Note: the PDK is modified. The flow below ran on IHP SG13G2 with a modified .lib file, in which the cells' delays, pin capacitances and power were randomly rescaled. The results are therefore not those of the original IHP SG13G2. The other PDK files (.lef, .gds, wire RC) are unchanged.

File: src/rtl/motor_position_tracker_pkg.sv
// Shared definitions for the solar-tracker position integrator: speed codes,
// ticks-per-step table and per-axis state encodings.
package tracker_pkg;

  localparam logic [1:0] SPD_STOP = 2'b00;
  localparam logic [1:0] SPD_SLOW = 2'b01;
  localparam logic [1:0] SPD_MED  = 2'b10;
  localparam logic [1:0] SPD_FAST = 2'b11;

  typedef enum logic [1:0] {
    AX_IDLE  = 2'b00,
    AX_MOVE  = 2'b01,
    AX_LIMIT = 2'b10,
    AX_FAULT = 2'b11
  } axis_state_e;

  // Ticks per 1-degree step minus one, i.e. the phase value on which a step fires.
  function automatic logic [1:0] step_last_phase(input logic [1:0] spd);
    logic [1:0] last;
    case (spd)
      SPD_SLOW: last = 2'd3;
      SPD_MED:  last = 2'd1;
      SPD_FAST: last = 2'd0;
      default:  last = 2'd0;
    endcase
    return last;
  endfunction

endpackage

File: src/rtl/motor_position_tracker_axis.sv
// One tracker axis: integrates registered pos/neg speed codes into a clamped angle
// with an IDLE/MOVE/LIMIT/FAULT state machine.
module axis_integrator
  import tracker_pkg::*;
#(
  parameter int ANGLE_W = 16,
  parameter int MIN     = 0,
  parameter int MAX     = 90,
  parameter int INIT    = 45
) (
  input  logic               clk,
  input  logic               rst_n,
  input  logic               home,
  input  logic               tick,
  input  logic [1:0]         code_pos,
  input  logic [1:0]         code_neg,
  output logic [ANGLE_W-1:0] angle,
  output logic               moving,
  output logic               at_limit,
  output logic               in_fault
);

  localparam logic [ANGLE_W-1:0] MIN_A  = ANGLE_W'(MIN);
  localparam logic [ANGLE_W-1:0] MAX_A  = ANGLE_W'(MAX);
  localparam logic [ANGLE_W-1:0] INIT_A = ANGLE_W'(INIT);
  localparam logic [ANGLE_W-1:0] ONE_A  = ANGLE_W'(1);
  localparam logic               AT_LIMIT_INIT = (INIT_A == MIN_A) || (INIT_A == MAX_A);

  axis_state_e        state_q, state_d;
  logic [ANGLE_W-1:0] angle_q, angle_d, angle_step_s;
  logic [1:0]         phase_q, phase_d;
  logic [1:0]         pos_prev_q, pos_prev_d, neg_prev_q, neg_prev_d;
  logic               moving_q, moving_d, at_limit_q, at_limit_d;
  logic               pos_act_s, neg_act_s, conflict_s, stop_s, code_chg_s;
  logic               blocked_s, step_due_s, step_en_s, lands_s;
  logic [1:0]         spd_s;

  always_comb begin
    pos_act_s    = (code_pos != SPD_STOP);
    neg_act_s    = (code_neg != SPD_STOP);
    conflict_s   = pos_act_s && neg_act_s;
    stop_s       = !pos_act_s && !neg_act_s;
    spd_s        = pos_act_s ? code_pos : code_neg;
    code_chg_s   = (code_pos != pos_prev_q) || (code_neg != neg_prev_q);
    blocked_s    = pos_act_s ? (angle_q == MAX_A) : (angle_q == MIN_A);
    // A tick that coincides with a code change only restarts the phase.
    step_due_s   = tick && !code_chg_s && (phase_q == step_last_phase(spd_s));
    step_en_s    = (state_q == AX_MOVE) && !home && !conflict_s && !stop_s &&
                   !blocked_s && step_due_s;
    angle_step_s = pos_act_s ? (angle_q + ONE_A) : (angle_q - ONE_A);
    lands_s      = (angle_step_s == MIN_A) || (angle_step_s == MAX_A);
  end

  always_comb begin
    state_d = state_q;
    if (home) begin
      state_d = AX_IDLE;
    end else if (conflict_s) begin
      state_d = AX_FAULT;
    end else begin
      case (state_q)
        AX_IDLE, AX_LIMIT: begin
          if (stop_s)         state_d = AX_IDLE;
          else if (blocked_s) state_d = AX_LIMIT;
          else                state_d = AX_MOVE;
        end
        AX_MOVE: begin
          if (stop_s)                    state_d = AX_IDLE;
          else if (blocked_s)            state_d = AX_LIMIT;
          else if (step_en_s && lands_s) state_d = AX_LIMIT;
          else                           state_d = AX_MOVE;
        end
        AX_FAULT: begin
          if (stop_s) state_d = AX_IDLE;
          else        state_d = AX_FAULT;
        end
        default: state_d = AX_IDLE;
      endcase
    end
  end

  always_comb begin
    pos_prev_d = code_pos;
    neg_prev_d = code_neg;
    if (home)           angle_d = INIT_A;
    else if (step_en_s) angle_d = angle_step_s;
    else                angle_d = angle_q;
    if (home || code_chg_s || (state_d != state_q)) begin
      phase_d = 2'd0;
    end else if ((state_q == AX_MOVE) && tick) begin
      phase_d = step_due_s ? 2'd0 : (phase_q + 2'd1);
    end else begin
      phase_d = phase_q;
    end
    moving_d   = (state_d == AX_MOVE);
    at_limit_d = (angle_d == MIN_A) || (angle_d == MAX_A);
  end

  always_ff @(posedge clk or negedge rst_n) begin
    if (!rst_n) begin
      state_q    <= AX_IDLE;
      angle_q    <= INIT_A;
      phase_q    <= 2'd0;
      pos_prev_q <= SPD_STOP;
      neg_prev_q <= SPD_STOP;
      moving_q   <= 1'b0;
      at_limit_q <= AT_LIMIT_INIT;
    end else begin
      state_q    <= state_d;
      angle_q    <= angle_d;
      phase_q    <= phase_d;
      pos_prev_q <= pos_prev_d;
      neg_prev_q <= neg_prev_d;
      moving_q   <= moving_d;
      at_limit_q <= at_limit_d;
    end
  end

  assign angle    = angle_q;
  assign moving   = moving_q;
  assign at_limit = at_limit_q;
  assign in_fault = (state_q == AX_FAULT);

endmodule

File: src/rtl/motor_position_tracker.sv
// Closes the simulated tracker loop: registers the drive speed codes, generates the
// step tick and integrates elevation/azimuth angles in two axis instances.
module motor_position_tracker
  import tracker_pkg::*;
#(
  parameter int ANGLE_W    = 16,
  parameter int TICK_DIV   = 50000,
  parameter int THETA_MIN  = 0,
  parameter int THETA_MAX  = 90,
  parameter int THETA_INIT = 45,
  parameter int PHI_MIN    = 0,
  parameter int PHI_MAX    = 359,
  parameter int PHI_INIT   = 180
) (
  input  logic               clk,
  input  logic               rst_n,
  input  logic               home,
  input  logic [1:0]         s_in_theta_pos,
  input  logic [1:0]         s_in_theta_neg,
  input  logic [1:0]         s_in_phi_pos,
  input  logic [1:0]         s_in_phi_neg,
  output logic [ANGLE_W-1:0] theta_actual,
  output logic [ANGLE_W-1:0] phi_actual,
  output logic               theta_moving,
  output logic               phi_moving,
  output logic               theta_at_limit,
  output logic               phi_at_limit,
  output logic               fault
);

  localparam int                 PRESC_W    = $clog2(TICK_DIV);
  localparam logic [PRESC_W-1:0] PRESC_LAST = PRESC_W'(TICK_DIV - 1);
  localparam logic [PRESC_W-1:0] PRESC_ONE  = PRESC_W'(1);

  logic [1:0]         th_pos_q, th_pos_d, th_neg_q, th_neg_d;
  logic [1:0]         ph_pos_q, ph_pos_d, ph_neg_q, ph_neg_d;
  logic [PRESC_W-1:0] presc_q, presc_d;
  logic               fault_q, fault_d;
  logic               tick_s, th_fault_s, ph_fault_s;

  assign tick_s = (presc_q == PRESC_LAST);

  always_comb begin
    th_pos_d = s_in_theta_pos;
    th_neg_d = s_in_theta_neg;
    ph_pos_d = s_in_phi_pos;
    ph_neg_d = s_in_phi_neg;
    // home restarts the tick grid so a fresh move always gets a full first tick.
    if (home)        presc_d = '0;
    else if (tick_s) presc_d = '0;
    else             presc_d = presc_q + PRESC_ONE;
    if (home) fault_d = 1'b0;
    else      fault_d = th_fault_s || ph_fault_s;
  end

  always_ff @(posedge clk or negedge rst_n) begin
    if (!rst_n) begin
      th_pos_q <= SPD_STOP;
      th_neg_q <= SPD_STOP;
      ph_pos_q <= SPD_STOP;
      ph_neg_q <= SPD_STOP;
      presc_q  <= '0;
      fault_q  <= 1'b0;
    end else begin
      th_pos_q <= th_pos_d;
      th_neg_q <= th_neg_d;
      ph_pos_q <= ph_pos_d;
      ph_neg_q <= ph_neg_d;
      presc_q  <= presc_d;
      fault_q  <= fault_d;
    end
  end

  axis_integrator #(
    .ANGLE_W(ANGLE_W), .MIN(THETA_MIN), .MAX(THETA_MAX), .INIT(THETA_INIT)
  ) u_theta (
    .clk(clk), .rst_n(rst_n), .home(home), .tick(tick_s),
    .code_pos(th_pos_q), .code_neg(th_neg_q),
    .angle(theta_actual), .moving(theta_moving),
    .at_limit(theta_at_limit), .in_fault(th_fault_s)
  );

  axis_integrator #(
    .ANGLE_W(ANGLE_W), .MIN(PHI_MIN), .MAX(PHI_MAX), .INIT(PHI_INIT)
  ) u_phi (
    .clk(clk), .rst_n(rst_n), .home(home), .tick(tick_s),
    .code_pos(ph_pos_q), .code_neg(ph_neg_q),
    .angle(phi_actual), .moving(phi_moving),
    .at_limit(phi_at_limit), .in_fault(ph_fault_s)
  );

  assign fault = fault_q;

endmodule
File: config.mk
export PLATFORM = ihp-sg13g2
export DESIGN_NAME = motor_position_tracker
export DESIGN_NICKNAME = d
export VERILOG_FILES = /design/src/rtl/motor_position_tracker_pkg.sv /design/src/rtl/motor_position_tracker_axis.sv /design/src/rtl/motor_position_tracker.sv
export SDC_FILE = /design/constraint.sdc
export NUM_CORES = 1
export LEC_CHECK = 0
export BUFFER_PORTS_ARGS = -buffer_cell sg13g2_buf_2
export CAP_MARGIN = 40
export CORE_UTILIZATION = 35
export DETAILED_ROUTE_END_ITERATION = 6
export LIB_FILES = /design/modified/sg13g2_stdcell_typ_1p20V_25C.lib
export PLACE_DENSITY = 0.51
export REMOVE_ABC_BUFFERS = 1
export SLEW_MARGIN = 30
export SYNTH_ARGS = -nofsm -noshare
export SYNTH_HDL_FRONTEND = slang
export SYNTH_SLANG_ARGS = --single-unit
File: constraint.sdc
create_clock -name clk -period 4.5 [get_ports clk]
set_input_delay 0.9 -clock clk [delete_from_list [all_inputs] [get_ports clk]]
set_output_delay 0.9 -clock clk [all_outputs]
set_load 0.03 [all_outputs]
File: ihp-sg13g2_excerpts/config.mk
# Some lines of ihp-sg13g2/config.mk
# The design's config.mk overrides what is set with ?=.
export DONT_USE_CELLS += \
sg13g2_lgcp_1 \
sg13g2_sighold \
sg13g2_slgcp_1 \
sg13g2_dfrbp_2
export IO_PLACER_V ?= Metal2
export IO_PLACER_H ?= Metal3
export MIN_ROUTING_LAYER    ?= Metal2
export MAX_ROUTING_LAYER    ?= Metal5
File: ihp-sg13g2_excerpts/tech.lef
# Some lines of ihp-sg13g2/lef/sg13g2_tech.lef
LAYER Metal2
  TYPE ROUTING ;
  DIRECTION VERTICAL ;
  PITCH 0.48 ;
  WIDTH 0.20 ;
END Metal2
LAYER Metal3
  TYPE ROUTING ;
  DIRECTION HORIZONTAL ;
  PITCH 0.42 ;
  WIDTH 0.20 ;
END Metal3
LAYER Metal4
  TYPE ROUTING ;
  DIRECTION VERTICAL ;
  PITCH 0.48 ;
  WIDTH 0.20 ;
END Metal4
LAYER Metal5
  TYPE ROUTING ;
  DIRECTION HORIZONTAL ;
  PITCH 0.42 ;
  WIDTH 0.20 ;
END Metal5
# Some lines of ihp-sg13g2/lef/sg13g2_stdcell.lef
SITE CoreSite
  CLASS CORE ;
  SIZE 0.48 BY 3.78 ;
END CoreSite
File: ihp-sg13g2_excerpts/setRC.tcl
# Some lines of ihp-sg13g2/setRC.tcl
# Resistance in kohm and capacitance in pF, per um of wire. Final timing uses extracted values instead.
set_layer_rc -layer Metal2 -resistance 2.53519E-03 -capacitance 1.69121E-04
set_layer_rc -layer Metal3 -resistance 1.54329E-03 -capacitance 1.82832E-04
set_layer_rc -layer Metal4 -resistance 6.31424E-04 -capacitance 1.66454E-04
set_layer_rc -layer Metal5 -resistance 6.84051E-04 -capacitance 8.57431E-05
set_wire_rc -signal -resistance 2.07259E-03 -capacitance 1.73072E-04
set_wire_rc -clock -resistance 2.48603E-03 -capacitance 1.44812E-04
File: ihp-sg13g2_excerpts/modified/cells.lib
/* modified .lib (not the original values) */
/* Excerpt of the modified library that the flow read. Cells: for some kinds of gate, the type with
   the most instances after synthesis (run 1). Some cells of the worst setup path after layout (run
   1) are included. Delay tables are given for some arcs of that path, cut to the rows and columns
   near its slews and loads. Where several tables fit an arc's edges, the slowest sets its delay;
   tables that set no delay on this path are left out. The other tables are samples, cut to their
   first index points. Other cells, attributes and tables are omitted. */
/* /design/modified/sg13g2_stdcell_typ_1p20V_25C.lib (modified) */
library (sg13g2_stdcell_typ_1p20V_25C) {
  delay_model : table_lookup;
  capacitive_load_unit (1,pf);
  leakage_power_unit : "1pW";
  time_unit : "1ns";
  voltage_unit : "1V";
  nom_voltage : 1.2;
  power_lut_template (POWER_7x7ds1) {
    variable_1 : input_transition_time;
    variable_2 : total_output_net_capacitance;
  }
  lu_table_template (TIMING_DELAY_7x7ds1) {
    variable_1 : input_net_transition;
    variable_2 : total_output_net_capacitance;
  }
  power_lut_template (passive_POWER_7x1ds1) {
    variable_1 : input_transition_time;
  }
  cell (sg13g2_a21o_1) {
    area : 12.7008;
    pin (X) {
      direction : "output";
      function : "((A1*A2)+B1)";
      timing () {
        related_pin : "B1";
        timing_sense : positive_unate;
        timing_type : combinational;
        when : "(A1 * !A2)";
        cell_fall (TIMING_DELAY_7x7ds1) {
          index_1 ("0.0186, 0.0966");
          index_2 ("0.001, 0.0234");
          values ( \
            "0.0811262, 0.139278", \
            "0.110295, 0.168782" \
          );
        }
      }
    }
    pin (A1) {
      direction : "input";
      capacitance : 0.00228277;
    }
    pin (A2) {
      direction : "input";
      capacitance : 0.00235817;
    }
    pin (B1) {
      direction : "input";
      capacitance : 0.00221057;
    }
  }
  cell (sg13g2_a21oi_1) {
    area : 9.072;
    cell_leakage_power : 191.177;
    pin (Y) {
      direction : "output";
      function : "!((A1*A2)+B1)";
    }
    pin (A1) {
      direction : "input";
      capacitance : 0.00253169;
    }
    pin (A2) {
      direction : "input";
      capacitance : 0.00256157;
    }
    pin (B1) {
      direction : "input";
      capacitance : 0.00241776;
    }
  }
  cell (sg13g2_and2_1) {
    area : 9.072;
    cell_leakage_power : 194.03;
    pin (X) {
      direction : "output";
      function : "(A*B)";
    }
    pin (A) {
      direction : "input";
      capacitance : 0.00231373;
    }
    pin (B) {
      direction : "input";
      capacitance : 0.00230787;
    }
  }
  cell (sg13g2_and3_1) {
    area : 12.7008;
    pin (X) {
      direction : "output";
      function : "(A*B*C)";
      timing () {
        related_pin : "A";
        timing_sense : positive_unate;
        timing_type : combinational;
        cell_rise (TIMING_DELAY_7x7ds1) {
          index_1 ("0.0966, 0.174");
          index_2 ("0.001, 0.0234, 0.039");
          values ( \
            "0.14604, 0.237382, 0.290483", \
            "0.173819, 0.267002, 0.32013" \
          );
        }
      }
    }
    pin (A) {
      direction : "input";
      capacitance : 0.00230751;
    }
    pin (B) {
      direction : "input";
      capacitance : 0.00228811;
    }
    pin (C) {
      direction : "input";
      capacitance : 0.00229546;
    }
  }
  cell (sg13g2_buf_1) {
    area : 7.2576;
    cell_leakage_power : 154.444;
    pin (X) {
      direction : "output";
      function : "A";
      timing () {
        related_pin : "A";
        timing_sense : positive_unate;
        timing_type : combinational;
        cell_rise (TIMING_DELAY_7x7ds1) {
          index_1 ("0.174, 0.3294");
          index_2 ("0.0234, 0.039");
          values ( \
            "0.167363, 0.210056", \
            "0.19865, 0.241262" \
          );
        }
      }
    }
    pin (A) {
      direction : "input";
      capacitance : 0.00169754;
    }
  }
  cell (sg13g2_dfrbpq_1) {
    area : 48.9888;
    cell_leakage_power : 546.252;
    pin (Q) {
      direction : "output";
      function : "IQ";
      timing () {
        related_pin : "CLK";
        timing_sense : non_unate;
        timing_type : rising_edge;
        cell_rise (TIMING_DELAY_7x7ds1) {
          index_1 ("0.0186, 0.0966, 0.174");
          index_2 ("0.001, 0.0234, 0.039");
          values ( \
            "0.10004, 0.141796, 0.169518", \
            "0.124085, 0.166209, 0.194006", \
            "0.140513, 0.18256, 0.210349" \
          );
        }
      }
    }
    pin (CLK) {
      direction : "input";
      capacitance : 0.00271429;
      internal_power () {
        rise_power (passive_POWER_7x1ds1) {
          index_1 ("0.0186, 0.0966, 0.174");
          values ( \
            "0.00938978, 0.00906142, 0.00908386" \
          );
        }
      }
    }
    pin (D) {
      direction : "input";
      capacitance : 0.00139123;
    }
    pin (RESET_B) {
      direction : "input";
      capacitance : 0.00498493;
    }
    ff (IQ,IQN) {
      clear : "RESET_B'";
      clocked_on : "CLK";
      next_state : "D";
    }
  }
  cell (sg13g2_inv_1) {
    area : 5.4432;
    cell_leakage_power : 74.9738;
    pin (Y) {
      direction : "output";
      function : "!(A)";
      timing () {
        related_pin : "A";
        timing_sense : negative_unate;
        timing_type : combinational;
        cell_rise (TIMING_DELAY_7x7ds1) {
          index_1 ("0.0186, 0.0966, 0.174");
          index_2 ("0.001, 0.0234, 0.039");
          values ( \
            "0.0189195, 0.0781051, 0.117886", \
            "0.0366467, 0.117189, 0.158555", \
            "0.0455026, 0.148148, 0.194338" \
          );
        }
      }
    }
    pin (A) {
      direction : "input";
      capacitance : 0.0025807;
    }
  }
  cell (sg13g2_mux2_1) {
    area : 18.144;
    cell_leakage_power : 403.996;
    pin (X) {
      direction : "output";
      function : "(!S*A0)+(S*A1)";
      timing () {
        related_pin : "A0";
        timing_sense : positive_unate;
        timing_type : combinational;
        cell_rise (TIMING_DELAY_7x7ds1) {
          index_1 ("0.0186, 0.0966");
          index_2 ("0.001, 0.0234");
          values ( \
            "0.0707639, 0.134018", \
            "0.102573, 0.166126" \
          );
        }
      }
    }
    pin (A0) {
      direction : "input";
      capacitance : 0.00244688;
    }
    pin (A1) {
      direction : "input";
      capacitance : 0.00253846;
    }
    pin (S) {
      direction : "input";
      capacitance : 0.00444427;
    }
  }
  cell (sg13g2_nand2_1) {
    area : 7.2576;
    cell_leakage_power : 167.366;
    pin (Y) {
      direction : "output";
      function : "!(A*B)";
    }
    pin (A) {
      direction : "input";
      capacitance : 0.00225103;
    }
    pin (B) {
      direction : "input";
      capacitance : 0.00232293;
    }
  }
  cell (sg13g2_nand4_1) {
    area : 10.8864;
    pin (Y) {
      direction : "output";
      function : "!(A*B*C*D)";
      timing () {
        related_pin : "D";
        timing_sense : negative_unate;
        timing_type : combinational;
        cell_fall (TIMING_DELAY_7x7ds1) {
          index_1 ("0.0186, 0.0966");
          index_2 ("0.001, 0.0234");
          values ( \
            "0.0846154, 0.266108", \
            "0.11097, 0.295785" \
          );
        }
      }
    }
    pin (A) {
      direction : "input";
      capacitance : 0.0022394;
    }
    pin (B) {
      direction : "input";
      capacitance : 0.00234807;
    }
    pin (C) {
      direction : "input";
      capacitance : 0.00236267;
    }
    pin (D) {
      direction : "input";
      capacitance : 0.00233949;
    }
  }
  cell (sg13g2_nor2_1) {
    area : 7.2576;
    cell_leakage_power : 125.214;
    pin (Y) {
      direction : "output";
      function : "!(A+B)";
      internal_power () {
        related_pin : "B";
        rise_power (POWER_7x7ds1) {
          index_1 ("0.0186, 0.0966, 0.174");
          index_2 ("0.001, 0.0234");
          values ( \
            "0.00182498, 0.00216632", \
            "0.00175682, 0.00195938", \
            "0.00188272, 0.00194131" \
          );
        }
      }
    }
    pin (A) {
      direction : "input";
      capacitance : 0.00215888;
    }
    pin (B) {
      direction : "input";
      capacitance : 0.00207253;
    }
  }
  cell (sg13g2_nor4_1) {
    area : 10.8864;
    pin (Y) {
      direction : "output";
      function : "!(A+B+C+D)";
      timing () {
        related_pin : "B";
        timing_sense : negative_unate;
        timing_type : combinational;
        cell_fall (TIMING_DELAY_7x7ds1) {
          index_1 ("0.0186, 0.0966, 0.174");
          index_2 ("0.001, 0.0234, 0.039");
          values ( \
            "0.0287016, 0.0791572, 0.112588", \
            "0.0597196, 0.124232, 0.159523", \
            "0.0782782, 0.159338, 0.199942" \
          );
        }
      }
    }
    pin (A) {
      direction : "input";
      capacitance : 0.00212059;
    }
    pin (B) {
      direction : "input";
      capacitance : 0.00213213;
    }
    pin (C) {
      direction : "input";
      capacitance : 0.00211035;
    }
    pin (D) {
      direction : "input";
      capacitance : 0.00201114;
    }
  }
  cell (sg13g2_o21ai_1) {
    area : 9.072;
    cell_leakage_power : 140.57;
    pin (Y) {
      direction : "output";
      function : "!((A1+A2)*B1)";
      timing () {
        related_pin : "A2";
        timing_sense : negative_unate;
        timing_type : combinational;
        cell_rise (TIMING_DELAY_7x7ds1) {
          index_1 ("0.174, 0.3294");
          index_2 ("0.001, 0.0234");
          values ( \
            "0.0792357, 0.20936", \
            "0.100978, 0.256589" \
          );
        }
      }
    }
    pin (A1) {
      direction : "input";
      capacitance : 0.00306811;
    }
    pin (A2) {
      direction : "input";
      capacitance : 0.00303995;
    }
    pin (B1) {
      direction : "input";
      capacitance : 0.00292076;
    }
  }
  cell (sg13g2_or2_1) {
    area : 9.072;
    cell_leakage_power : 126.385;
    pin (X) {
      direction : "output";
      function : "(A+B)";
      timing () {
        related_pin : "A";
        timing_sense : positive_unate;
        timing_type : combinational;
        cell_rise (TIMING_DELAY_7x7ds1) {
          index_1 ("0.0186, 0.0966, 0.174");
          index_2 ("0.001, 0.0234");
          values ( \
            "0.0535484, 0.116224", \
            "0.0888539, 0.152027", \
            "0.111622, 0.175621" \
          );
        }
      }
    }
    pin (A) {
      direction : "input";
      capacitance : 0.00190094;
    }
    pin (B) {
      direction : "input";
      capacitance : 0.00176878;
    }
  }
  cell (sg13g2_xnor2_1) {
    area : 14.5152;
    cell_leakage_power : 237.616;
    pin (Y) {
      direction : "output";
      function : "!(A^B)";
      timing () {
        related_pin : "A";
        timing_sense : non_unate;
        timing_type : combinational;
        cell_rise (TIMING_DELAY_7x7ds1) {
          index_1 ("0.0186, 0.0966");
          index_2 ("0.001, 0.0234, 0.039");
          values ( \
            "0.0435169, 0.149132, 0.221078", \
            "0.0655502, 0.174866, 0.247103" \
          );
        }
      }
      internal_power () {
        related_pin : "B";
        rise_power (POWER_7x7ds1) {
          index_1 ("0.0186, 0.0966, 0.174");
          index_2 ("0.001, 0.0234");
          values ( \
            "0.00875013, 0.00871376", \
            "0.00837922, 0.00855263", \
            "0.00838536, 0.00856797" \
          );
        }
      }
    }
    pin (A) {
      direction : "input";
      capacitance : 0.00517205;
    }
    pin (B) {
      direction : "input";
      capacitance : 0.00468125;
    }
  }
}
Results with the modified .lib:
== After elaboration in Yosys (flattened, before gate mapping) ==
Cells that the tools add are included.
Operators by class
  reduce and logical (&&, ||, !) cells: 62
  equal/unequal tests: 27
  multiplexer cells: 39
  add/subtract/negate cells: 7
Operator list (count)
  16-bit 2-to-1 mux: 8
  16-bit logical NOT: 6
  16-bit by 1-bit adder with 16-bit output, second input constant: 3
  16-bit by 7-bit equality test with 1-bit output, second input constant: 3
  16-bit by 9-bit equality test with 1-bit output, second input constant: 3
  2-bit 2-to-1 mux: 24
  16-bit by 1-bit subtractor with 16-bit output, second input constant: 2
  1-bit logical AND: 22
  16-bit equality test, second input constant: 1
  1-bit logical NOT: 13
  2-bit by 1-bit equality test with 1-bit output, second input constant: 6
  2-bit equality test, second input constant: 6
  2-bit != test: 6
  2-bit one-hot mux with 3 select lines: 2
  2-bit nonzero test: 6
  1-bit logical OR: 11
  2-bit one-hot mux with 2 select lines: 2
  2-bit by 1-bit adder with 2-bit output, second input constant: 2
  2-bit equality test: 2
  2-bit logical NOT: 2
  2-bit OR reduction: 2
  1-bit 2-to-1 mux: 3
Word-level totals
  logic and storage cells: 155
  flip-flop bits (word level): 77

== Depth between registers and ports, before layout ==
Gate-level depths: netlist (run 1).
  depth in word-level cells: 17
  gate-level depth with buffers: 13

== Modules after synthesis ==
Synthesis (run 1) repeated with hierarchy kept, for this count alone.
Second synthesis, totals
  cells, all modules: 733
  area, all modules: 10620.8 um^2
Modules (own cells, without submodules)
  axis_integrator at u_phi: times used 1, area each 4428.7 um^2, cells each 328
  axis_integrator at u_theta: times used 1, area each 4274.3 um^2, cells each 313
  motor_position_tracker: times used 1, area each 1917.8 um^2, cells each 92

== Worst setup path after synthesis (run 1) ==
Ideal clock, no wire load.
  kind: input port to flip-flop
  start point: input port home
  end point: register u_phi.phase_q[0]
  arrival time: 1840 ps
  path buffers: 1
  data required time: 4424 ps
  path slack: 2584 ps
  stages on the path: 9
  library setup time: 76 ps
  cell sequence: nor2_1 -> nand4_1 -> nor4_2 -> buf_8 -> and3_1 -> nand4_1 -> o21ai_1 -> nor4_1 -> a21o_1
On the way
  cells in the longest elaborated chain, start to end: 16
Ends and longest elaborated chain
  start: declaration: line motor_position_tracker.sv:17  | input logic home,
  1-bit logical NOT: line motor_position_tracker_axis.sv:48  | step_en_s = (state_q == AX_MOVE) && !home && !conflict_s && !stop_s &&
  1-bit logical AND (4 in a row): line motor_position_tracker_axis.sv:48
  1-bit logical AND: line motor_position_tracker_axis.sv:49  | !blocked_s && step_due_s;
  1-bit logical AND: line motor_position_tracker_axis.sv:70  | else if (step_en_s && lands_s) state_d = AX_LIMIT;
  2-bit 2-to-1 mux: line motor_position_tracker_axis.sv:70
  2-bit 2-to-1 mux: line motor_position_tracker_axis.sv:69  | else if (blocked_s) state_d = AX_LIMIT;
  2-bit 2-to-1 mux: line motor_position_tracker_axis.sv:68  | if (stop_s) state_d = AX_IDLE;
  2-bit one-hot mux with 3 select lines: line motor_position_tracker_axis.sv:61  | case (state_q)
  2-bit 2-to-1 mux: line motor_position_tracker_axis.sv:58  | end else if (conflict_s) begin
  2-bit 2-to-1 mux *: line motor_position_tracker_axis.sv:56  | if (home) begin
  net u_phi.state_d[1]: line motor_position_tracker_axis.sv:29  | axis_state_e state_q, state_d;
  2-bit != test *: line motor_position_tracker_axis.sv:88  | if (home || code_chg_s || (state_d != state_q)) begin
  1-bit logical OR *: line motor_position_tracker_axis.sv:88
  2-bit 2-to-1 mux or 2-bit nonzero test (tied branches)
  end signal: assignment: line motor_position_tracker_axis.sv:111  | phase_q <= phase_d;
  end: declaration: line motor_position_tracker_axis.sv:31  | logic [1:0] phase_q, phase_d;
Mark *: on every way through the listed nets, which the timed path passes. The rest lies on a longest branch.
A chain may end at the register's enable or synchronous reset.

== Worst setup path in the final report (run 1) ==
Ends and elaborated chain as after synthesis.

== Use of the excerpt's cells after synthesis (run 1) ==
Instances and area
  nor2_1: count 92, area 667.7 um^2
  dfrbpq_1: count 77, area 3772.1 um^2
  buf_1: count 45, area 326.6 um^2
  nand2_1: count 44, area 319.3 um^2
  xnor2_1: count 42, area 609.6 um^2
  inv_1: count 33, area 179.6 um^2
  a21oi_1: count 31, area 281.2 um^2
  o21ai_1: count 30, area 272.2 um^2
  nor4_1: count 26, area 283.0 um^2
  nand4_1: count 24, area 261.3 um^2
  mux2_1: count 19, area 344.7 um^2
  or2_1: count 14, area 127.0 um^2
  and2_1: count 11, area 99.8 um^2
  and3_1: count 9, area 114.3 um^2
  a21o_1: count 6, area 76.2 um^2
  types not in the excerpt (18): count 207, area 2305.4 um^2
  total: count 710, area 10040.2 um^2

== Cell delays on the worst setup path of the routed design (run 1) ==
With extracted wires. A load is pins plus wire; the timer also models wire resistance, so a delay can differ from the table's value at that load.
Launch
  kind: input port to flip-flop
  input arrival: 0.9000 ns
Arc by arc
  buf_2: pins A to X, edges fall to fall, input wire delay 0.0001 ns, input slew 0.0003 ns, output load 0.0296 pF, cell delay 0.0888 ns
  buf_1: pins A to X, edges fall to fall, input wire delay 0.0004 ns, input slew 0.0556 ns, output load 0.0276 pF, cell delay 0.1306 ns
  nor2_1: pins A to Y, edges fall to rise, input wire delay 0.0006 ns, input slew 0.0899 ns, output load 0.0043 pF, cell delay 0.0798 ns
  nand4_1: pins D to Y, edges rise to fall, input wire delay 0.0000 ns, input slew 0.0699 ns, output load 0.0059 pF, cell delay 0.1419 ns
  nor4_2: pins D to Y, edges fall to rise, input wire delay 0.0001 ns, input slew 0.1098 ns, output load 0.0255 pF, cell delay 0.2276 ns
  buf_1: pins A to X, edges rise to rise, input wire delay 0.0005 ns, input slew 0.2534 ns, output load 0.0294 pF, cell delay 0.1996 ns
  and3_1: pins A to X, edges rise to rise, input wire delay 0.0001 ns, input slew 0.1244 ns, output load 0.0027 pF, cell delay 0.1630 ns
  nand4_1: pins D to Y, edges rise to fall, input wire delay 0.0000 ns, input slew 0.0398 ns, output load 0.0155 pF, cell delay 0.2099 ns
  o21ai_1: pins A2 to Y, edges fall to rise, input wire delay 0.0004 ns, input slew 0.2059 ns, output load 0.0155 pF, cell delay 0.1714 ns
  nor4_1: pins B to Y, edges rise to fall, input wire delay 0.0003 ns, input slew 0.1475 ns, output load 0.0032 pF, cell delay 0.0793 ns
  a21o_1: pins B1 to X, edges fall to fall, input wire delay 0.0000 ns, input slew 0.0495 ns, output load 0.0023 pF, cell delay 0.0962 ns
End of the path
  arrival time: 2.4907 ns
  data required time: 4.6840 ns
  path slack: 2.1933 ns

Results with the modified .lib:
==> results of run 1 <==
-- cells by family (layout without fill, tap and decap cells) --
logic type,Yosys count,after routing
simple gates,366,366
flops,77,77
xor+xnor,57,57
buf+inv,104,153
compound gates,87,87
mux,19,19
-- synth_stat cells (23+ instances only) --
cell             number  area, um^2
sg13g2_inv_1         33         180
sg13g2_xnor2_1       42         610
sg13g2_dfrbpq_1      77        3770
sg13g2_nand4_1       24         261
sg13g2_nand2b_1      24         218
sg13g2_nand2_1       44         319
sg13g2_buf_1         45         327
sg13g2_nand3_1       23         209
sg13g2_nor2_1        92         668
sg13g2_o21ai_1       30         272
sg13g2_a21oi_1       31         281
sg13g2_nor3_1        30         272
sg13g2_nor2b_1       24         218
sg13g2_nor4_1        26         283
-- power by group through the flow --
stage               clock network [uW]  logic (uW)  registers (uW)
floorplan                            0        27.1             810
global placement                     0        60.1             809
detailed placement                   0        60.8             810
CTS                                871        61.1             804
global route                       895        68.3             805
finish                             859        60.3             804
-- registers in the layout, summed over array words and instances (netlist names) --
name and flops:
ph_neg_q 2, u_phi.at_limit 1, u_phi.phase_q 2, u_phi.moving 1, u_phi.pos_prev_q 2, u_theta.moving 1
u_theta.at_limit 1, u_phi.neg_prev_q 2, th_neg_q 2, u_theta.angle 16, u_phi.angle 16, ph_pos_q 2
presc_q 16, u_theta.state_q 2, fault 1, th_pos_q 2, u_theta.phase_q 2, u_theta.neg_prev_q 2
u_theta.pos_prev_q 2, u_phi.state_q 2
-- per-layer routing --
layer	part of all wire	vias to the layer above	GRT usage
Metal1	-	2578	-
Metal2	0.51	2363	0.169
Metal3	0.44	156	0.105
Metal4	0.044	6	0.00192
Metal5	0.0013	-	0
-- worst max path at each step --
stage | startpoint | endpoint | slack, ps | depth (start not counted)
final | home | u_phi.phase_q[0] | 2190 | 11
after global placement | home | u_phi.phase_q[0] | 1960 | 11
after global routing | home | u_phi.phase_q[0] | 2030 | 11
after floorplan | home | u_phi.phase_q[0] | 2330 | 8
after detailed placement | home | u_phi.phase_q[0] | 1910 | 11
after CTS | home | u_phi.phase_q[0] | 2200 | 11
-- metrics by stage --
step,power (uW),instance area (um^2)
after detailed placement,870,10200
final,1720,11000
after global routing,1770,11000
after CTS,1740,11000
after global placement,869,10200
after floorplan,837,9420
-- area by class of cell --
class,count,area (um^2)
Clock buffer,20,793
Fill cell,1801,17100
Inverter,33,180
Multi-Input combinational cell,529,5470
Sequential cell,77,3770
Timing Repair Buffer,100,811
==> impl.org, run 1 <==
** Pwr
- Leakage Power :: 2.24 uW
- IR analysis of the VDD net gives a maximum drop of 0.00278 V.
- Share of power burned in combinational logic :: 0.035
- Net switching component of the power :: 250 uW
- Cell Pwr Density :: 156 mW/mm^2
- The share of total power dissipated in sequential elements is 0.466.
- Int Pwr :: 1470 uW
- Power share of the clock group :: 0.499
- Of the total power, the share spent switching nets is 0.145.

** Timing
- RSZ-0062 raised after global routing :: no
- The worst path needs 2310 ps of the cycle, external delays included.
- Pins over their slew limit :: 0
- Setup total negative slack on the finished layout was measured at 0 ps.
- In the finished design, the share of the clock period the worst path needs comes to 0.513.
- After layout, the worst setup slack is 2190 ps.
- For the pin with the worst max-slew slack, the measured transition is 269 ps.
- Post-Route Skew :: 9.54 ps
- Max-fanout violation count :: 1
- Final Hold Viols :: 0
- Setup violations, final :: 0
- Fmax :: 434 MHz
- Smallest hold slack :: 141 ps
- Slew margin rel. :: 0.893

** Yosys
- Simple-gate area share of the yosys netlist :: 0.343
- Counting flops and latches in the post-synthesis netlist gives 77.
- After technology mapping, the gate count stands at 710.
- Synthesized area divided by synthesized cell count :: 14.1 um^2
- For this run, the number of Yosys warnings is 1.
- Share of the synthesized area in compound gates (AO/OA/AOI/OAI) :: 0.0850
- Largest family of logic cells by synthesized area :: simple AND/OR/NAND/NOR gates
- Ys flop type :: sg13g2_dfrbpq_1
- Of the post-synthesis cell area, the part taken by muxes is 0.0343.
- In this run the cell area of the synthesized design comes to 0.0100 mm^2.
- Of the total synthesized cell area, the portion taken by XOR and XNOR cells is 0.0824.
- Sequential-to-total area share from yosys stat :: 0.376
- In this run, distinct cell masters in the synthesized netlist total 33.

** GRT
- Global-route wire length before repair :: 33000 um
- Antenna violations before repair :: 0
- Across every metal layer, demand over resource in global routing totals 0.0673.
- Global route overflow :: 0
- Entering global routing, the biggest net connects 17 pins.
- Number of global-route vias before repair :: 5167

** Floorplan
- Die Span X :: 204 um
- For this floorplan the total number of well-tap instances is 0.
- For this configuration, the core starts out at a cell density of 0.357.
- Core outline area :: 0.0281 mm^2
- Number of ports placed on the die boundary :: 48
- Chip height :: 204 um
- In this run the core area contains 44 standard-cell rows.
- The die covers 0.0418 mm^2.

** Clocking
- Post-cts resize count :: 0
- In this run the deepest clock path goes through 2 buffers.
- After clock tree synthesis, the clock-pin slew on the worst setup and hold paths is 20 ps.
- Insertion delay of the later-clocked pin in the worst-skew pair :: 260 ps
- Buffers added to address setup during post-CTS repair amount to 0.
- The number of hold buffers added after CTS was 0.
- The H-tree generated during clock tree synthesis spans 4 levels.
- Counting the buffers created by CTS gives 17.
- Clock tree root buffer cell :: sg13g2_buf_8
- CTS saw 77 sinks.
- CTS tree :: done

** Critical path
- The number of buffers and inverters on the critical path is 3.
- Walking the worst path, the cells encountered are buf_2 > buf_1 > nor2_1 > nand4_1 > nor4_2 > buf_1 > and3_1 > nand4_1 > o21ai_1 > nor4_1 > a21o_1.
- R2R Path End :: u_theta.state_q[1]
- Among cell families on the critical path, the largest total delay comes from simple AND/OR/NAND/NOR gates.
- Req. time, crit path :: 4680 ps
- The worst setup path is captured at a flip-flop.
- STA classifies the critical path startpoint as an input port.
- The largest individual stage delay along the critical path comes from the cell sg13g2_nor4_2.
- Worst reg2reg path startpoint :: th_pos_q[0]
- The critical path in this run is classified as input port to flip-flop.
- For flop-to-flop paths, the worst setup slack is 2490 ps.
- Max Fanout on Critical Path :: 8
- Logic depth of the worst register-to-register path :: 11
- Data arrives at the worst endpoint at 2490 ps.
- The largest single stage delay on the critical path is 230 ps.

** Place
- At the placement stage, the worst setup path has a slack of 1910 ps.
- The HPWL after detailed placement is 16300 um.
- At the end of routability-driven placement, the weighted congestion stood at 0.502.
- Placed Cells :: 739
- I/O Buffers :: 47

** Detailed routing
- Via count normalized by instance count :: 6.72
- The count of nets left with antenna violations once routing finished came out at 0.
- The first routing iteration left 339 violations.
- Final routed wire length divided by cell count :: 27.2 um
- For this block, wires on Metal2 add up to 10600 um.
- For this run, design rule violations remaining after detail routing come to 0.
- Before antenna repair, the detailed router went through 4 iterations.
- Total number of vias :: 5103
- Amount of wire on Metal3 after detailed routing :: 9140 um
- For this block, the routed nets add up to 20700 um of wire.
- Routed wire length on Metal4 :: 901 um

** Layout
- Net count reported at finish :: 769
- For this run, the number of standard cells in the final layout without fillers is 759.
- Final Core Density :: 0.392
- Most common cell after layout, fill and taps aside :: sg13g2_nor2_1
- The repair_antennas step left the layout with diodes totalling 0.
- Leading cell types in the layout, fill and taps excluded :: sg13g2_nor2_1, sg13g2_dfrbpq_1, sg13g2_buf_1
- From synthesis to final layout, the design area changed by 9.78%.
- Layout cell share with drive strength beyond 1 :: 0.0988

** Flow run
- Number of maximum-capacitance violations :: 0

** Min path
- The path with the worst hold slack has its endpoint at u_theta.pos_prev_q[0].
- Cells on Worst Hold Path :: 0
- The worst hold path begins at th_pos_q[0].
- In this run the worst hold path is classified as flip-flop to flip-flop.

** Status
- Violations in the final reports :: fanout limit
- Status :: finished with violations
(Power assumes the default switching activity.)
==> run 2, diff against run 1 <==
--- a/config.mk
+++ b/config.mk
@@ -10,7 +10,7 @@
 export CORE_UTILIZATION = 35
 export DETAILED_ROUTE_END_ITERATION = 6
 export LIB_FILES = /design/modified/sg13g2_stdcell_typ_1p20V_25C.lib
-export PLACE_DENSITY = 0.51
+export PLACE_DENSITY = 0.52
 export REMOVE_ABC_BUFFERS = 1
 export SLEW_MARGIN = 30
 export SYNTH_ARGS = -nofsm -noshare
==> constraint.sdc (replaced) <==
create_clock -name clk -period 2.1 [get_ports clk]
set_input_delay 0.42 -clock clk [delete_from_list [all_inputs] [get_ports clk]]
set_output_delay 0.42 -clock clk [all_outputs]
set_load 0.03 [all_outputs]
Results with the modified .lib:
==> run 2 against run 1 <==
Compared with the run above: clock power up 110%; the flow still finishes with violations (fanout limit); worst hold slack better by 14 ps; sequential power up 110%; critical path depth down 2; combinational power up 120%; final cell count up 0.66%; largest power group unchanged; clock skew down 1.8 ps; non-clock buffer count up 5.
==> impl.org, run 2 (synthesis gave the netlist of run 1 again) <==
** Status
- Status :: finished with violations
- The final reports fail on fanout limit.

** Timing
- Post-Route Skew :: 7.71 ps
- The worst pin sits at a relative slew slack of 0.881.
- Final critical-path required period :: 1890 ps
- Setup violations, final :: 0
- Setup slack closes at 210 ps.
- RSZ-0062 raised after global routing :: no
- Final Hold Viols :: 0
- Total Negative Setup Slacks :: 0 ps
- The final-report max-slew violation count is 0.
- For the pin with the worst max-slew slack, the measured transition is 299 ps.
- Fmax :: 529 MHz
- Share of the cycle needed by the critical path after routing :: 0.900
- The number of max-fanout violations in the final report came to 1.

** Clocking
- Number of buffers created by CTS :: 17
- Post-CTS setup buffer count :: 0
- In this run the number of H-tree levels came out at 4.
- Clock tree root buffer cell :: sg13g2_buf_8
- Post-cts resize count :: 0
- The later pin in the worst-skew pair is clocked with a latency of 260 ps.
- TritonCTS built the clock tree.
- After clock tree synthesis, the flow added hold-fix buffers numbering 0.
- After clock tree synthesis, the clock-pin slew on the worst setup and hold paths is 30 ps.
- The clock drives 77 sinks.
- The clock passes through at most 2 buffers.

** Layout
- Antenna Cells :: 0
- Net count reported at finish :: 774
- In the layout the commonest cells are sg13g2_nor2_1, sg13g2_dfrbpq_1, sg13g2_buf_1.
- Layout cell share with drive strength beyond 1 :: 0.102
- The area growth from synthesis to layout is 10.2%.
- Counting the fill cells in the layout gives 1795.
- Most common cell after layout, fill and taps aside :: sg13g2_nor2_1

** Detailed routing
- The first routing iteration left 235 violations.
- In this run the remaining antenna-violating nets after routing total 0.
- Summed over all layers, the routed wires come to 20800 um.
- Final routed wire length divided by cell count :: 27.3 um
- For this run, design rule violations remaining after detail routing come to 0.
- In the routed layout, each cell is associated on average with a via count of 6.69.
- The first detailed-routing pass took 4 iterations.
- The routed layout has 5110 vias.

** GRT
- Number of global-route vias before repair :: 5178
- Global route overflow :: 0
- Total track usage :: 0.0679
- The number of antenna violations at the first check in global routing is 0.
- The first global-routing pass estimated 33200 um of wire.
- Largest net degree at the start of global routing :: 17

** Place
- Weighted congestion at the end of routability-driven global placement :: 0.530
- Prior to clock tree synthesis, the placed netlist has a worst setup slack of 169 ps.
- Detailed placement finished with a half-perimeter wire length of 16400 um.
- In this run the tool buffered the top-level ports with 47 buffer cells.

** Critical path
- Kind of cell adding the most delay to the critical path :: simple AND/OR/NAND/NOR gates
- Max Fanout on Critical Path :: 7
- At the worst endpoint, the arrival time is 2070 ps.
- The worst setup path is captured at a flip-flop.
- Data on the critical path is required at its endpoint by 2280 ps.
- Maximum single-stage delay on the critical path :: 270 ps
- The setup path with the least slack is of type flip-flop to flip-flop.
- Ordered cell list for the critical path :: and4_1 > and4_1 > nand4_1 > nor4_2 > and3_1 > nand4_1 > o21ai_1 > nor4_1 > a21o_1
- Kind of launch point of the worst setup path :: flip-flop
- The largest individual stage delay along the critical path comes from the cell sg13g2_nor4_2.
- The setup check on the worst reg-to-reg path leaves a slack of 210 ps.
- The number of buffers and inverters on the critical path is 0.

** Pwr
- Summed over all cells, the static leakage comes to 2.24 uW.
- VDD IR-drop max :: 0.00395 V
- Power spread over the standard cell area amounts to 334 mW/mm^2.

** Floorplan
- The flow inserted 0 tap cells.
- Std cell rows :: 44
- Chip height :: 204 um
- The initial utilization of the core area, before any placement, comes to 0.357.
- The die is 204 um wide.
- The floorplan step defined a die boundary enclosing 0.0418 mm^2.
- The core region is 0.0281 mm^2.
- Number of ports placed on the die boundary :: 48

** Min path
- Min-delay worst type :: flip-flop to flip-flop

** Flow run
- Number of maximum-capacitance violations :: 0
[run 2: per-layer routing]
metal | vias to the layer above | global-route usage | wire (um) | part of all wire
Metal3 | 137 | 0.105 | 9070 | 0.44
Metal2 | 2379 | 0.173 | 11000 | 0.53
Metal4 | 0 | 0.000639 | 811 | 0.039
Metal5 | - | 0 | 0 | 0
Metal1 | 2594 | - | - | -
[run 2: worst register-to-register path: cells and delay by family (launching register included)]
family / cells / stage delay (ps)
simple gates: 7 / 1440
compound gates: 2 / 260
flops: 1 / 140
[run 2: path summary, 6_finish.rpt]
path | depth (start not counted) | end | startpoint
worst max-delay path | 9 | u_phi.phase_q[0] | presc_q[0]
worst min-delay path | 0 | u_phi.neg_prev_q[0] | ph_neg_q[0]
worst max register to register | 9 | u_phi.phase_q[0] | presc_q[0]
worst min register to register | 0 | u_phi.neg_prev_q[0] | ph_neg_q[0]
max in group asynchronous | 4 | fault | rst_n
min in group asynchronous | 1 | th_neg_q[0] | rst_n
[run 2: area by class of cell]
cell class,instances,area (um^2),area share
Inverter,33,180,0.0162
Timing Repair Buffer,105,853,0.0771
Sequential cell,77,3770,0.341
Multi-Input combinational cell,529,5470,0.494
Clock buffer,20,793,0.0717
[run 2: metrics by stage]
step / hold slack [ps] / cells / total power (uW) / area, um^2 / util
floorplan: 140 / 639 / 1790 / 9420 / -
global placement: 153 / 744 / 1860 / 10300 / 0.366
detailed placement: 154 / 744 / 1870 / 10300 / 0.366
CTS: 158 / 764 / 3720 / 11100 / 0.394
global route: 165 / 764 / 3790 / 11100 / 0.394
finish: 156 / 764 / 3690 / 11100 / 0.394
[run 2: power breakdown]
| group | internal, uW | switching, uW | total [uW] |
|---|---|---|---|
| combinational | 51.3 | 78.4 | 130 |
| clock | 1400 | 442 | 1840 |
| sequential | 1710 | 16.9 | 1720 |
| total | 3150 | 538 | 3690 |
==> run 3, diff against run 2 <==
--- a/config.mk
+++ b/config.mk
@@ -5,12 +5,13 @@
 export SDC_FILE = /design/constraint.sdc
 export NUM_CORES = 1
 export LEC_CHECK = 0
+export ABC_AREA = 1
 export BUFFER_PORTS_ARGS = -buffer_cell sg13g2_buf_2
 export CAP_MARGIN = 40
 export CORE_UTILIZATION = 35
 export DETAILED_ROUTE_END_ITERATION = 6
 export LIB_FILES = /design/modified/sg13g2_stdcell_typ_1p20V_25C.lib
-export PLACE_DENSITY = 0.52
+export PLACE_DENSITY = 0.53
 export REMOVE_ABC_BUFFERS = 1
 export SLEW_MARGIN = 30
 export SYNTH_ARGS = -nofsm -noshare
Results with the modified .lib:
==> run 3 against run 2 <==
Compared with the run above: worst hold slack lost 14 ps; clock skew shrank 5.0 ps; area after synthesis shrank 8.0%; via count shrank 4.4%; clock-buffer cell count is the same; largest power group unchanged; the run ends with fanout limit, setup timing unresolved; critical path type unchanged.
==> impl.org, run 3 <==
** Yosys
- For this run, the number of Yosys warnings is 1.
- Post-Syn Area :: 0.00924 mm^2
- Yosys instantiated no cell more often than sg13g2_inv_1.
- Synthesis inferred 77 register bits.
- Sequential-to-total area share from yosys stat :: 0.408
- A synthesized cell averages 13.4 um^2.
- Top cell types by occurrence after synthesis :: sg13g2_inv_1, sg13g2_nor2_1, sg13g2_dfrbpq_1
- Counting distinct cell types in the post-synthesis netlist gives 34.
- Library cell with the largest summed area after synthesis :: sg13g2_dfrbpq_1
- Synth area leaders :: sg13g2_dfrbpq_1, sg13g2_xnor2_1, sg13g2_inv_1, sg13g2_o21ai_1, sg13g2_nor2_1
- Area share of the largest cell type after synthesis :: 0.408
- In the synthesized netlist, the number of instances is 691.
- Ys flop type :: sg13g2_dfrbpq_1

** Flow run
- Across the run, the number of max-cap violations was 0.

** Clocking
- H-tree depth :: 4
- Counting every sink on the clock net gives 77.
- Clock-pin slew was measured on the worst setup and hold paths at 20 ps.
- Clock tree root buffer cell :: sg13g2_buf_8
- In this run the deepest clock path goes through 2 buffers.
- Insertion delay of the later-clocked pin in the worst-skew pair :: 250 ps
- Number of buffers created by CTS :: 17
- TritonCTS built the clock tree.

** Timing
- Total Negative Setup Slacks :: -31.5 ps
- Final Hold Viols :: 0
- For the pin with the worst max-slew slack, the measured transition is 279 ps.
- The clock arrives with 2.75 ps of skew.
- Worst setup margin :: -25.7 ps
- The number of max-fanout violations in the final report came to 1.
- The final-report max-slew violation count came to 0.
- Setup repair after global routing could not meet its margin everywhere.
- Share of the cycle needed by the critical path after routing :: 1.01
- The worst pin sits at a relative slew slack of 0.889.
- Setup violations remaining at the end of the flow were counted as 2.
- Final critical-path required period :: 2130 ps
- Timing would allow up to 470 MHz.

** Place
- Weighted congestion at the end of routability-driven global placement :: 0.469
- In this run the cell area measured after placement is 0.00985 mm^2.
- In this run the tool buffered the top-level ports with 47 buffer cells.
- Detailed placement ended at an HPWL of 15300 um.

** Detailed routing
- Detailed-router iteration count before antenna repair :: 4
- The first routing iteration left 233 violations.
- The detailed router used layers up to and including Metal4.
- Dividing the detail-routed via count by the number of cells gives 5.95.
- After detailed routing, the Metal4 layer carries 645 um of wire.
- Total wirelength of the detailed-routed design :: 19600 um
- Once detail routing completed, the nets flagged for antenna violations numbered 0.
- After detailed routing, the Metal3 layer carries 8240 um of wire.
- Detailed-routing wirelength on Metal2 :: 10700 um
- Dividing the detail-routed wire length by the instance count gives 23.8 um.
- Drc violations :: 0
- The final route contains 4887 vias.

** Floorplan
- Number of ports placed on the die boundary :: 48
- Core outline area :: 0.0257 mm^2
- Die area :: 0.0390 mm^2
- Std cell rows :: 42
- Die Span X :: 197 um
- For this configuration, the core starts out at a cell density of 0.360.
- The flow inserted 0 tap cells.
- The die is 197 um tall.

** GRT
- The number of global-route vias before repair is 4795.
- Entering global routing, the biggest net connects 17 pins.
- For this run, the total global-route usage over all layers was measured as 0.0665.
- The number of antenna violations at the first check in global routing is 0.
- After global routing the overflow that remains totals 0.
- The first global-routing pass estimated 30300 um of wire.

** Status
- The final reports fail on fanout limit, setup timing.
- Status :: finished with violations

** Pwr
- Leakage Power :: 1.94 uW
- VDD IR-drop max :: 0.0169 V
- Dividing total power by cell area gives a power density of 346 mW/mm^2.

** Layout
- The filler cells instantiated in the layout total 1613.
- Of the cells placed in the final design, the portion with a size suffix greater than 1 is 0.158.
- After the last flow step, the layout net total stands at 831.
- The library cells used most frequently in the layout, excluding fill and tap cells, are sg13g2_inv_1, sg13g2_nor2_1, sg13g2_dfrbpq_1.
- Final std cell area, no fill :: 0.0110 mm^2
- Leaving out fill and tap cells, the most frequent cell in the layout is sg13g2_inv_1.
- Area Overhead vs Synth :: 19.6%
- The repair_antennas step left the layout with diodes totalling 0.
- Multi-input logic area :: 0.00467 mm^2
- The sequential cells in the finished layout cover a total of 0.00378 mm^2.

** Critical path
- Data on the critical path is required at its endpoint by 2270 ps.
- Max Fanout on Critical Path :: 7
- Sort of element at the end of the critical path :: flip-flop
- Type of the worst setup path :: flip-flop to flip-flop
- Setup slack on the worst reg-to-reg path comes out at -30 ps.
- STA classifies the critical path startpoint as a flip-flop.
- Data arrival, critical path :: 2300 ps

** Min path
- The min-delay analysis places its worst path in the category flip-flop to flip-flop.
[run 3: cell types whose count changed after synthesis, sizes merged, moves of 9 or more]
cell and change:
and3 -9, inv +88, mux2 -19, nand4 -13, nand2 +13, nor4 -21
a22oi -17, a21oi +25, xnor2 +14, nand2b -14, buf -49, o21ai +39
or4 -12, or2 -14
[run 3: routing by layer]
metal   global-route usage  vias to the layer above
Metal4             0.00148                        0
Metal2               0.169                     2234
Metal1                   -                     2542
Metal3               0.103                      111
Metal5                   0                        -
[run 3: metrics by stage]
stage	total power, uW	util	hold WS (ps)	setup WS [ps]	std cells
after floorplan	1870	-	131	-310	669
after global placement	1960	0.384	139	-48.7	772
after detailed placement	1970	0.384	138	-65.5	772
after CTS	3810	0.415	137	3.67	792
after global routing	3930	0.430	147	-198	821
final	3820	0.430	142	-25.7	821
[run 3: critical path: stages, from the launching register on]
cell	delay (ps)
sg13g2_dfrbpq_1	110
sg13g2_nor2_2	140
sg13g2_buf_2	130
sg13g2_buf_1	80
sg13g2_buf_1	70
sg13g2_xnor2_1	100
sg13g2_inv_2	50
sg13g2_nor2_2	60
sg13g2_nand2_1	60
sg13g2_o21ai_1	140
sg13g2_xnor2_1	130
sg13g2_nand4_1	110
sg13g2_nor2_1	80
sg13g2_nand2_1	50
sg13g2_nor2b_1	50
sg13g2_nand3b_1	130
sg13g2_o21ai_1	100
sg13g2_a21oi_2	70
sg13g2_nor2_2	60
sg13g2_xnor2_1	100
sg13g2_buf_1	100
sg13g2_nand4_1	90
sg13g2_o21ai_1	40
[run 3: kinds of logic (layout without fill, tap and decap cells)]
| family | count (synthesis) | in the layout | share of synthesized area |
|---|---|---|---|
| compound gates | 134 | 134 | 0.138 |
| flops | 77 | 77 | 0.408 |
| buf+inv | 143 | 273 | 0.0974 |
| simple gates | 270 | 270 | 0.251 |
| xor+xnor | 67 | 67 | 0.105 |
[run 3: cell type report]
class                           count  area share
Inverter                          121      0.0606
Multi-Input combinational cell    471       0.423
Sequential cell                    77       0.342
Timing Repair Buffer              132       0.103
Clock buffer                       20      0.0718
[run 3: repair_timing]
item,in CTS,in global routing
cloned,0,0
endpoints found under the hold margin,0,0
hold buffers,0,0
resized for setup,2,35
pin swaps,0,31
setup buffers,0,29
setup endpoints to repair,2,8
[run 3: path summary, 6_finish.rpt]
path | cells after the start | to | from
min reg2reg | 0 | u_theta.neg_prev_q[1] | th_neg_q[1]
max reg2reg | 22 | u_phi.phase_q[1] | ph_pos_q[1]
min | 0 | u_theta.neg_prev_q[1] | th_neg_q[1]
max | 22 | u_phi.phase_q[1] | ph_pos_q[1]
min in group asynchronous | 2 | presc_q[0] | rst_n
max in group asynchronous | 3 | u_theta.phase_q[0] | rst_n
[run 3: power breakdown]
part           internal (uW)  switching [uW]
Clock                   1390             436
Sequential              1710            12.1
Combinational            117             148
